==> config.mk <==
export PLATFORM = asap7
export DESIGN_NAME = shift_add_multiplier_flat
export DESIGN_NICKNAME = d
export VERILOG_FILES = /design/src/rtl/shift_add_multiplier_if.sv /design/src/rtl/shift_add_multiplier.sv /design/src/flat_wrapper.sv
export SDC_FILE = /design/constraint.sdc
export NUM_CORES = 1
export LEC_CHECK = 0
export BUFFER_PORTS_ARGS = -buffer_cell BUFx2_ASAP7_75t_R
export CORE_MARGIN = 2.5
export CORE_UTILIZATION = 50
export CORNER = BC
export CTS_BUF_LIST = BUFx16f_ASAP7_75t_R
export DETAILED_ROUTE_END_ITERATION = 16
export PLACE_DENSITY = 0.74
export SLEW_MARGIN = 20
export SYNTH_ARGS = -nofsm -noshare
export SYNTH_HDL_FRONTEND = slang
export SYNTH_SLANG_ARGS = --single-unit
==> constraint.sdc <==
# times in ps, capacitances in fF
create_clock -name clk -period 280 [get_ports clk]
set_input_delay 28 -clock clk [delete_from_list [all_inputs] [get_ports clk]]
set_output_delay 28 -clock clk [all_outputs]
set_load 2 [all_outputs]
==> src/rtl/shift_add_multiplier_if.sv <==
// shift_add_multiplier_if: operand request / product result bus for the shift-add multiplier
interface shift_add_multiplier_if #(parameter int WIDTH = 8);
    logic               start;
    logic [WIDTH-1:0]   a;
    logic [WIDTH-1:0]   b;
    logic               busy;
    logic               done;
    logic [2*WIDTH-1:0] product;
    modport master (output start, a, b, input busy, done, product);
    modport slave  (input start, a, b, output busy, done, product);
endinterface

==> src/rtl/shift_add_multiplier.sv <==
// shift_add_multiplier: sequential unsigned multiplier, one multiplier bit per clock, registered outputs
module shift_add_multiplier #(parameter int WIDTH = 8) (
    input logic                   clk,
    input logic                   reset,
    shift_add_multiplier_if.slave bus
);
    localparam int CW = $clog2(WIDTH) + 1;
    localparam logic [CW-1:0] LAST = CW'(WIDTH - 1);
    typedef enum logic [1:0] {IDLE, RUN, DONE} state_e;
    state_e             state_q;
    logic [WIDTH-1:0]   mcand_q;
    logic [2*WIDTH:0]   acc_q, acc_d;
    logic [CW-1:0]      count_q;
    logic [2*WIDTH-1:0] product_q;
    logic               busy_q, done_q;
    logic [WIDTH:0]     upper;
    // acc_q[2W] is the carry slot; it is always zero on entry so it can join the upper-half add
    always_comb begin
        upper = acc_q[2*WIDTH:WIDTH] + (acc_q[0] ? {1'b0, mcand_q} : {(WIDTH+1){1'b0}});
        acc_d = {1'b0, upper, acc_q[WIDTH-1:1]};
    end
    always_ff @(posedge clk) begin
        if (reset) begin
            state_q   <= IDLE;
            mcand_q   <= '0;
            acc_q     <= '0;
            count_q   <= '0;
            product_q <= '0;
            busy_q    <= 1'b0;
            done_q    <= 1'b0;
        end else begin
            case (state_q)
                IDLE: if (bus.start) begin
                    mcand_q <= bus.a;
                    acc_q   <= {{(WIDTH+1){1'b0}}, bus.b};
                    count_q <= '0;
                    busy_q  <= 1'b1;
                    state_q <= RUN;
                end
                RUN: begin
                    acc_q   <= acc_d;
                    count_q <= count_q + 1'b1;
                    if (count_q == LAST) begin
                        product_q <= acc_d[2*WIDTH-1:0];
                        done_q    <= 1'b1;
                        state_q   <= DONE;
                    end
                end
                DONE: begin
                    done_q  <= 1'b0;
                    busy_q  <= 1'b0;
                    state_q <= IDLE;
                end
                default: state_q <= IDLE;
            endcase
        end
    end
    assign bus.busy    = busy_q;
    assign bus.done    = done_q;
    assign bus.product = product_q;
endmodule

==> src/flat_wrapper.sv <==
// flat-port wrapper written by rule: the top's interface ports become plain ports
module shift_add_multiplier_flat 
#(parameter int WIDTH = 8)
  (clk, reset, bus_start, bus_a, bus_b, bus_busy, bus_done, bus_product);
  shift_add_multiplier_if #(.WIDTH(WIDTH)) bus_i ();
  input logic clk;
  input logic reset;
  input wire logic [$bits(bus_i.start)-1:0] bus_start;
  input wire logic [$bits(bus_i.a)-1:0] bus_a;
  input wire logic [$bits(bus_i.b)-1:0] bus_b;
  output wire logic [$bits(bus_i.busy)-1:0] bus_busy;
  output wire logic [$bits(bus_i.done)-1:0] bus_done;
  output wire logic [$bits(bus_i.product)-1:0] bus_product;
  assign bus_i.start = bus_start;
  assign bus_i.a = bus_a;
  assign bus_i.b = bus_b;
  assign bus_busy = bus_i.busy;
  assign bus_done = bus_i.done;
  assign bus_product = bus_i.product;
  shift_add_multiplier #(.WIDTH(WIDTH)) u_core (.clk(clk), .reset(reset), .bus(bus_i));
endmodule
==> impl_metrics.env, run 1 <==
export IMPL_cts_resized=0
export IMPL_cts_tree="done"
export IMPL_dr_wl_m4_um=62
export IMPL_vias_per_cell=6.78
export IMPL_layout_commonest_cell="DFFHQNx1"
export IMPL_synthCells=291
export IMPL_post_drt_wl_per_cell_um=1.89
export IMPL_holdWs_ps=15.5
export IMPL_vdd_drop_max_mv=5.42
export IMPL_yosysSeqAreaShare_pct=37.0
export IMPL_clockBufferDepth=2
export IMPL_wl_m3_um=344
export IMPL_fin_crit_ps=227
export IMPL_hold_buffers=0
export IMPL_syn2layout_area_growth_pct=13.9
export IMPL_tns_ps=0
export IMPL_drt_iter0_markers=70
export IMPL_rsz0062_at_grt="no"
export IMPL_first_pass_iters=4
export IMPL_final_cell_mix="DFFHQNx1 (48), INVx1 (38), BUFx2 (36), OA211x2 (28), NAND2x1 (27)"
export IMPL_layout_nets=341
export IMPL_io_pins=37
export IMPL_hpwl_um=528
export IMPL_clock_root_buffer="BUFx16f"
export IMPL_grt_pass1_wl_um=1190
export IMPL_clock_skew_ps=2.78
export IMPL_wirelength_m2_um=282
export IMPL_fp_dieH_um=13.7
export IMPL_htree_num_levels=2
export IMPL_clkTransAtPathRegs_ps=10
export IMPL_drc_errors=0
export IMPL_diodes=0
export IMPL_slew_viol_final=0
export IMPL_critPathKind="reg -> reg"
export IMPL_drive_gt1_share_pct=37.9
export IMPL_avgSynthCellArea_um2=0.130
export IMPL_worst_pin_slew_ps=95.9
export IMPL_grt_max_degree=29
export IMPL_initial_utilization_pct=52.3
export IMPL_postRouteAntennaNets=0
export IMPL_yosysWarningCount=1
export IMPL_cts_made_buffers=5
export IMPL_min_period_over_period_pct=80.9
export IMPL_slew_headroom_pct=70.0
export IMPL_cp_required_ps=301
export IMPL_num_vias=2605
export IMPL_hold_class="in -> reg"
export IMPL_synth_cell_types=35
export IMPL_core_area_um2=72.3
export IMPL_clkLatencyLatePin_ps=33
export IMPL_wl_um=725
export IMPL_clock_sinks=48
export IMPL_grt_use_total_pct=4.72
export IMPL_hold_viol=0
export IMPL_cts_setup_buffers=0
export IMPL_endpoint_kind="flop"
export IMPL_grt_pass1_vias=2439
export IMPL_powerDensity_nw_per_um2=14700
export IMPL_drv_cap=0
export IMPL_dp_cells=376
export IMPL_arrival_ps=248
export IMPL_max_freq_mhz=4410
export IMPL_syn_area_um2=37.9
export IMPL_final_cells=384
export IMPL_n_fill_cell=345
export IMPL_die_w_um=13.7
export IMPL_outcome="finished clean"
export IMPL_core_rowCount=31
export IMPL_start_kind="flop"
export IMPL_dieArea_um2=188
export IMPL_gp_congestion=0.538
export IMPL_p_leak_uw=0.0272
export IMPL_setup_viol=0
export IMPL_grt_overflow=0
export IMPL_path_max_fanout=5
export IMPL_syn_nets=311
export IMPL_ys_ff_latch=48
export IMPL_portBuffers=36
[registers in the layout, summed over array words and instances (netlist names)]
signal / cells
u_core.state_q: 2
u_core.mcand_q: 8
u_core.bus.product: 16
u_core.acc_q: 16
u_core.bus.done: 1
u_core.count_q: 4
u_core.bus.busy: 1
[critical path, stage by stage, from the launching register on]
cell and delay (ps):
DFFHQNx1 48, OR3x2 34, FAx1 29, OA211x2 27
OR3x1 14, OA211x2 26, XNOR2x2 28, AOI21x1 8
[power by group]
part | total [uW] | switching, uW | internal, uW
Sequential | 285 | 13.4 | 271
Clock | 277 | 109 | 168
Combinational | 71.1 | 36.7 | 34.5
Total | 633 | 159 | 474
[cells by family after synthesis]
kind of cell | after synthesis | synth area share [%]
XOR/XNOR | 13 | 5.55
flip-flops | 48 | 37.0
adder cells (fa/ha/maj) | 2 | 0.886
AO/OA/AOI/OAI | 90 | 28.6
AND/OR/NAND/NOR | 83 | 20.0
buffers and inverters | 55 | 7.97
[path summary, 6_finish.rpt]
| path | depth (start not counted) | endpoint | startpoint | slack (ps) |
|---|---|---|---|---|
| worst max register to register | 7 | u_core.bus.product[13]$_SDFFE_PP0P_ | u_core.acc_q[0]$_SDFFE_PP0P_ | 53 |
| worst max-delay path | 7 | u_core.bus.product[13]$_SDFFE_PP0P_ | u_core.acc_q[0]$_SDFFE_PP0P_ | 53 |
| worst min register to register | 1 | u_core.bus.product[9]$_SDFFE_PP0P_ | u_core.bus.product[9]$_SDFFE_PP0P_ | 41 |
| worst min-delay path | 2 | u_core.mcand_q[0]$_SDFFE_PP0P_ | bus_a[0] | 16 |
[cell type report]
class                   instances  area, um^2  area share, %
clock buffers                   5        1.60           3.72
well taps                      62        1.81           4.19
flip-flops and latches         48        14.0           32.5
inverters                      38        1.66           3.86
clock inverters                 3       0.233          0.541
multi-input cells             188        20.8           48.3
repair buffers                 40        2.97           6.90
[through the flow]
| stage | setup WS, ps | instance area [um^2] | power [uW] | utilization (%) |
|---|---|---|---|---|
| after floorplan | 18.5 | 37.8 | 353 | - |
| after global placement | 57.6 | 41.3 | 362 | 57.1 |
| after detailed placement | 53.0 | 41.3 | 363 | 57.1 |
| after CTS | 52.7 | 43.1 | 636 | 59.6 |
| after global routing | 43.4 | 43.1 | 649 | 59.6 |
| final | 53.5 | 43.1 | 633 | 59.6 |
[routing by layer]
layer	GRT usage [%]	share of wire [%]
M3	9.15	47
M4	2.00	8.6
M6	0	0
M7	0	0
M2	10.0	39
M5	1.76	4.7
[cells in the mapped netlist (all sizes together)]
master / instances / area (um^2)
MAJ: 1 / 0.131
NAND3: 1 / 0.160
NOR3: 2 / 0.321
NAND2: 27 / 2.36
AO21: 16 / 1.40
AND2: 14 / 1.22
FA: 1 / 0.204
OAI22: 2 / 0.292
AO221: 2 / 0.292
OAI21: 4 / 0.467
OA21: 11 / 1.12
XOR2: 1 / 0.160
OR4: 2 / 0.204
NOR2: 14 / 1.22
INV: 38 / 1.66
AOI21: 6 / 0.700
AOI22: 1 / 0.146
AND4: 3 / 0.321
BUF: 17 / 1.36
OR3: 11 / 0.977
DFFHQN: 48 / 14.0
OR2: 4 / 0.350
AOI211: 10 / 1.75
OA31: 1 / 0.219
OA211: 28 / 3.27
AO32: 7 / 0.816
AND3: 5 / 0.437
OA33: 1 / 0.146
AOI221: 1 / 0.204
XNOR2: 12 / 1.94
No activity file was read; power rests on OpenSTA's default activity.
==> run 2: changes to the inputs <==
--- a/config.mk
+++ b/config.mk
@@ -11,7 +11,7 @@
 export CORNER = BC
 export CTS_BUF_LIST = BUFx16f_ASAP7_75t_R
 export DETAILED_ROUTE_END_ITERATION = 16
-export PLACE_DENSITY = 0.74
+export PLACE_DENSITY = 0.77
 export SLEW_MARGIN = 20
 export SYNTH_ARGS = -nofsm -noshare
 export SYNTH_HDL_FRONTEND = slang
==> constraint.sdc (replaced) <==
# times in ps, capacitances in fF
create_clock -name clk -period 180 [get_ports clk]
set_input_delay 18 -clock clk [delete_from_list [all_inputs] [get_ports clk]]
set_output_delay 18 -clock clk [all_outputs]
set_load 2 [all_outputs]
==> impl_metrics.env, run 2 (synthesized netlist as in run 1, its figures left out) <==
export IMPL_outcome="finished, violations left"
export IMPL_violations="setup timing"
export IMPL_io_pins=37
export IMPL_endpoint_kind="flop"
export IMPL_clock_skew_ps=3.19
export IMPL_vdd_drop_max_mv=6.17
export IMPL_drv_cap=0
export IMPL_p_leak_uw=0.0324
export IMPL_clkLatencyLatePin_ps=33
export IMPL_min_path_cells=2
export IMPL_cts_tree="done"
export IMPL_diodes=0
export IMPL_slew_viol_final=0
export IMPL_arrival_ps=236
export IMPL_die_w_um=13.7
export IMPL_fp_dieH_um=13.7
export IMPL_drc_errors=0
export IMPL_drt_iter0_markers=79
export IMPL_hold_viol=0
export IMPL_layout_commonest_cell="DFFHQNx1"
export IMPL_grt_overflow=0
export IMPL_wl_um=779
export IMPL_placed_area_um2=44.3
export IMPL_portBuffers=36
export IMPL_fin_ws_ps=-34.3
export IMPL_dp_cells=407
export IMPL_fin_crit_ps=214
export IMPL_worst_pin_slew_ps=60.3
export IMPL_path_depth=7
export IMPL_clkTransAtPathRegs_ps=10
export IMPL_slew_headroom_pct=81.2
export IMPL_final_area_um2=47.0
export IMPL_core_rowCount=31
export IMPL_htree_num_levels=2
export IMPL_initial_utilization_pct=52.3
export IMPL_first_pass_iters=4
export IMPL_hold_class="in -> reg"
export IMPL_multiInputGateArea_um2=21.0
export IMPL_hpwl_um=585
export IMPL_powerDensity_nw_per_um2=21400
export IMPL_reg2reg_depth=7
export IMPL_cp_required_ps=202
export IMPL_path_max_fanout=4
export IMPL_grt_max_degree=28
export IMPL_cp_num_buf_inv=0
export IMPL_grt_use_m3_pct=10.2
export IMPL_hold_buffers=0
export IMPL_worstPathCellList="OR3x2 -> FAx1 -> OA211x2 -> OR3x1 -> OA211x2 -> XNOR2x2 -> AOI21x1"
export IMPL_final_cells=422
export IMPL_vias_per_cell=6.51
export IMPL_drive_gt1_share_pct=45.3
export IMPL_syn2layout_area_growth_pct=24.3
export IMPL_place_ws_ps=-36.8
export IMPL_max_freq_mhz=4670
export IMPL_cts_made_buffers=5
export IMPL_crit_family="compound AO/OA/AOI/OAI gates"
export IMPL_setup_viol=14
export IMPL_core_area_um2=72.3
export IMPL_dieArea_um2=188
export IMPL_gp_congestion=0.535
export IMPL_start_kind="flop"
export IMPL_post_drt_wl_per_cell_um=1.85
export IMPL_clockBufferDepth=2
export IMPL_min_period_over_period_pct=119
export IMPL_clock_root_buffer="BUFx16f"
export IMPL_postRouteAntennaNets=0
export IMPL_grt_pass1_vias=2660
export IMPL_grt_use_total_pct=5.10
export IMPL_seqCellArea_um2=14.0
export IMPL_final_cell_mix="DFFHQNx1 (48), INVx1 (37), BUFx2 (36), BUFx3 (36), OA211x2 (28)"
export IMPL_n_fill_cell=344
export IMPL_top_usage_layer="M2"
export IMPL_critPathMostFrequentCell="OA211x2"
export IMPL_num_vias=2747
export IMPL_rsz0062_at_grt="yes"
export IMPL_grt_pass1_wl_um=1290
export IMPL_cpPeakStageDelay_ps=40
export IMPL_grtUsagem2_pct=10.5
export IMPL_grt_use_m4_pct=2.10
export IMPL_slowest_stage="DFFHQNx1"
export IMPL_clock_sinks=48
export IMPL_layout_nets=380
export IMPL_critPathKind="reg -> reg"
export IMPL_tns_ps=-300
==> run 2: cell types whose count changed in the layout (fill, tap and decap cells not counted), moves of 2 or more <==
cell    delta
NOR2x2     +2
BUFx6f     +7
BUFx3     +32
NOR2x1     -2
==> run 2: cell type report <==
| cell class | instances | area share, % |
|---|---|---|
| clock inverter | 2 | 0.341 |
| inverter | 38 | 3.56 |
| timing repair buffer | 79 | 14.4 |
| multi-input combinational | 188 | 44.7 |
| clock buffer | 5 | 3.41 |
| tap | 62 | 3.84 |
| sequential | 48 | 29.7 |
==> run 2: worst paths after layout <==
| path | end | startpoint | slack, ps |
|---|---|---|---|
| min | u_core.mcand_q[0]$_SDFFE_PP0P_ | bus_a[0] | 6 |
| max | u_core.bus.product[13]$_SDFFE_PP0P_ | u_core.acc_q[0]$_SDFFE_PP0P_ | -34 |
| max reg2reg | u_core.bus.product[13]$_SDFFE_PP0P_ | u_core.acc_q[0]$_SDFFE_PP0P_ | -34 |
| min reg2reg | u_core.bus.product[9]$_SDFFE_PP0P_ | u_core.bus.product[9]$_SDFFE_PP0P_ | 42 |
==> run 2: worst register-to-register path: cells and delay by family, from the launching register on <==
family          cells  stage delay, ps
xor+xnor            1              27
fa+ha+maj           1              29
flops               1              40
simple gates        2              44
compound gates      3              63
==> run 2: power breakdown <==
| part | switching [uW] | internal, uW | total [uW] |
|---|---|---|---|
| clock network | 163 | 259 | 422 |
| registers | 15.5 | 422 | 438 |
| logic | 70.1 | 74.8 | 145 |
| total | 249 | 757 | 1010 |
==> run 2: per-layer routing <==
layer  share of wire [%]  up-vias  wire, um
M7                     0        -         0
M1                     -     1135         -
M2                    38     1459       299
M5                   4.4        0        34
M4                   8.5       31        66
M6                     0        0         0
M3                    49      122       379
==> run 2: stage by stage <==
step	util, %	total power (uW)	hold WS [ps]
CTS	64.9	1010	5.69
global route	65.1	1030	4.73
detailed placement	61.3	582	40.4
floorplan	-	555	29.1
finish	65.1	1010	6.18
global placement	61.3	581	40.4
==> run 2: timing repair <==
| action | CTS | global route |
|---|---|---|
| endpoints found under the setup margin | 14 | 14 |
| gates cloned | 1 | 0 |
| pin swaps | 17 | 4 |
| setup buffers | 6 | 2 |
| resized for setup | 6 | 0 |
==> run 3: changes to the inputs <==
--- a/config.mk
+++ b/config.mk
@@ -6,12 +6,14 @@
 export NUM_CORES = 1
 export LEC_CHECK = 0
 export BUFFER_PORTS_ARGS = -buffer_cell BUFx2_ASAP7_75t_R
+export CELL_PAD_IN_SITES_DETAIL_PLACEMENT = 0
+export CELL_PAD_IN_SITES_GLOBAL_PLACEMENT = 1
 export CORE_MARGIN = 2.5
-export CORE_UTILIZATION = 50
+export CORE_UTILIZATION = 42
 export CORNER = BC
 export CTS_BUF_LIST = BUFx16f_ASAP7_75t_R
 export DETAILED_ROUTE_END_ITERATION = 16
-export PLACE_DENSITY = 0.77
+export PLACE_DENSITY = 0.8
 export SLEW_MARGIN = 20
 export SYNTH_ARGS = -nofsm -noshare
 export SYNTH_HDL_FRONTEND = slang
==> impl_metrics.env, run 3 (synthesized netlist as in run 1, its figures left out) <==
export IMPL_outcome="finished, violations left"
export IMPL_violations="setup timing"
export IMPL_grt_use_total_pct=4.61
export IMPL_fin_ws_ps=-32.9
export IMPL_gp_congestion=0.537
export IMPL_diodes=0
export IMPL_max_freq_mhz=4700
export IMPL_place_ws_ps=-44.1
export IMPL_dieArea_um2=210
export IMPL_powerDensity_nw_per_um2=21200
export IMPL_drt_iter0_markers=77
export IMPL_wl_um=807
export IMPL_fin_crit_ps=213
export IMPL_worst_pin_slew_ps=59.7
export IMPL_endpoint_kind="flop"
export IMPL_critPathKind="reg -> reg"
export IMPL_clock_skew_ps=3.13
export IMPL_arrival_ps=235
export IMPL_hold_viol=0
export IMPL_tns_ps=-352
export IMPL_p_leak_uw=0.0329
export IMPL_grt_pass1_wl_um=1280
export IMPL_start_kind="flop"
export IMPL_cts_tree="done"
export IMPL_num_vias=2777
export IMPL_core_area_um2=86.8
export IMPL_vdd_drop_max_mv=7.93
export IMPL_vias_per_cell=6.46
export IMPL_rsz0062_at_grt="yes"
export IMPL_hold_class="in -> reg"
export IMPL_path_max_fanout=4
export IMPL_cp_required_ps=202
export IMPL_die_w_um=14.5
export IMPL_final_area_um2=47.6
export IMPL_core_rowCount=34
export IMPL_final_cell_mix="DFFHQNx1 (48), BUFx3 (38), INVx1 (36), BUFx2 (36), OA211x2 (28)"
export IMPL_layout_nets=382
export IMPL_grt_overflow=0
export IMPL_clkLatencyLatePin_ps=33
export IMPL_min_period_over_period_pct=118
export IMPL_clockBufferDepth=2
export IMPL_initial_utilization_pct=43.6
export IMPL_drc_errors=0
export IMPL_p_total_uw=1010
export IMPL_htree_num_levels=2
export IMPL_layout_commonest_cell="DFFHQNx1"
export IMPL_slew_headroom_pct=81.3
export IMPL_n_fill_cell=483
export IMPL_clock_sinks=48
export IMPL_placed_area_um2=44.5
export IMPL_setup_viol=14
export IMPL_io_pins=37
export IMPL_portBuffers=36
export IMPL_syn2layout_area_growth_pct=25.7
export IMPL_cts_made_buffers=5
export IMPL_clkTransAtPathRegs_ps=11
export IMPL_slew_viol_final=0
export IMPL_grt_max_degree=28
export IMPL_postRouteAntennaNets=0
export IMPL_clock_root_buffer="BUFx16f"
export IMPL_hpwl_um=595
export IMPL_grt_pass1_vias=2645
export IMPL_post_drt_wl_per_cell_um=1.88
export IMPL_first_pass_iters=3
export IMPL_drv_cap=0
export IMPL_drive_gt1_share_pct=46.4
export IMPL_fp_dieH_um=14.5
==> run 3: report_power, final <==
| part | internal [uW] | total [uW] | leakage (uW) | switching [uW] |
|---|---|---|---|---|
| clock network | 259 | 423 | 0.00174 | 163 |
| logic | 77.7 | 150 | 0.0233 | 72.4 |
| registers | 422 | 437 | 0.00783 | 15.1 |
| total | 759 | 1010 | 0.0329 | 251 |
==> run 3: path summary, 6_finish.rpt <==
path / start / end / slack (ps) / depth (start not counted)
max: u_core.acc_q[0]$_SDFFE_PP0P_ / u_core.bus.product[13]$_SDFFE_PP0P_ / -33 / 7
min: bus_a[0] / u_core.mcand_q[0]$_SDFFE_PP0P_ / 5 / 2
max reg2reg: u_core.acc_q[0]$_SDFFE_PP0P_ / u_core.bus.product[13]$_SDFFE_PP0P_ / -33 / 7
min reg2reg: u_core.bus.product[9]$_SDFFE_PP0P_ / u_core.bus.product[9]$_SDFFE_PP0P_ / 42 / 1
==> run 3: final cells by class <==
type | count | area [um^2] | share of cell area [%]
multi-input cells | 188 | 21.1 | 44.3
repair buffers | 81 | 7.04 | 14.8
clock inverters | 2 | 0.160 | 0.337
clock buffers | 5 | 1.60 | 3.37
inverters | 38 | 1.69 | 3.56
well taps | 68 | 1.98 | 4.17
flip-flops and latches | 48 | 14.0 | 29.4
==> run 3: stage by stage <==
step | hold slack, ps | utilization, % | instances
after floorplan | 29.1 | - | 291
after global placement | 40.3 | 51.3 | 414
after detailed placement | 40.6 | 51.3 | 414
after CTS | 5.39 | 53.8 | 423
after global routing | 5.95 | 54.8 | 430
final | 5.43 | 54.8 | 430
==> run 3: worst max-delay path, stage by stage (launching register included) <==
cell      delay (ps)
DFFHQNx1          41
OR3x2             29
FAx1              28
OA211x2           27
OR3x1             14
OA211x2           27
XNOR2x2           27
AOI21x1            8
==> run 3: metal layers <==
layer | wire length, um | track usage, %
M2 | 327 | 10.1
M3 | 389 | 9.06
M4 | 56 | 1.70
M5 | 34 | 1.50
M6 | 0 | 0
M7 | 0 | 0
==> run 3: timing repair <==
| item | 4_1_cts | 5_1_grt |
|---|---|---|
| gates resized for setup | 6 | 8 |
| cloned | 0 | 1 |
| endpoints found under the setup margin | 18 | 15 |
| hold buffers | 0 | 0 |
| setup buffers | 2 | 6 |
| pin swaps | 11 | 7 |
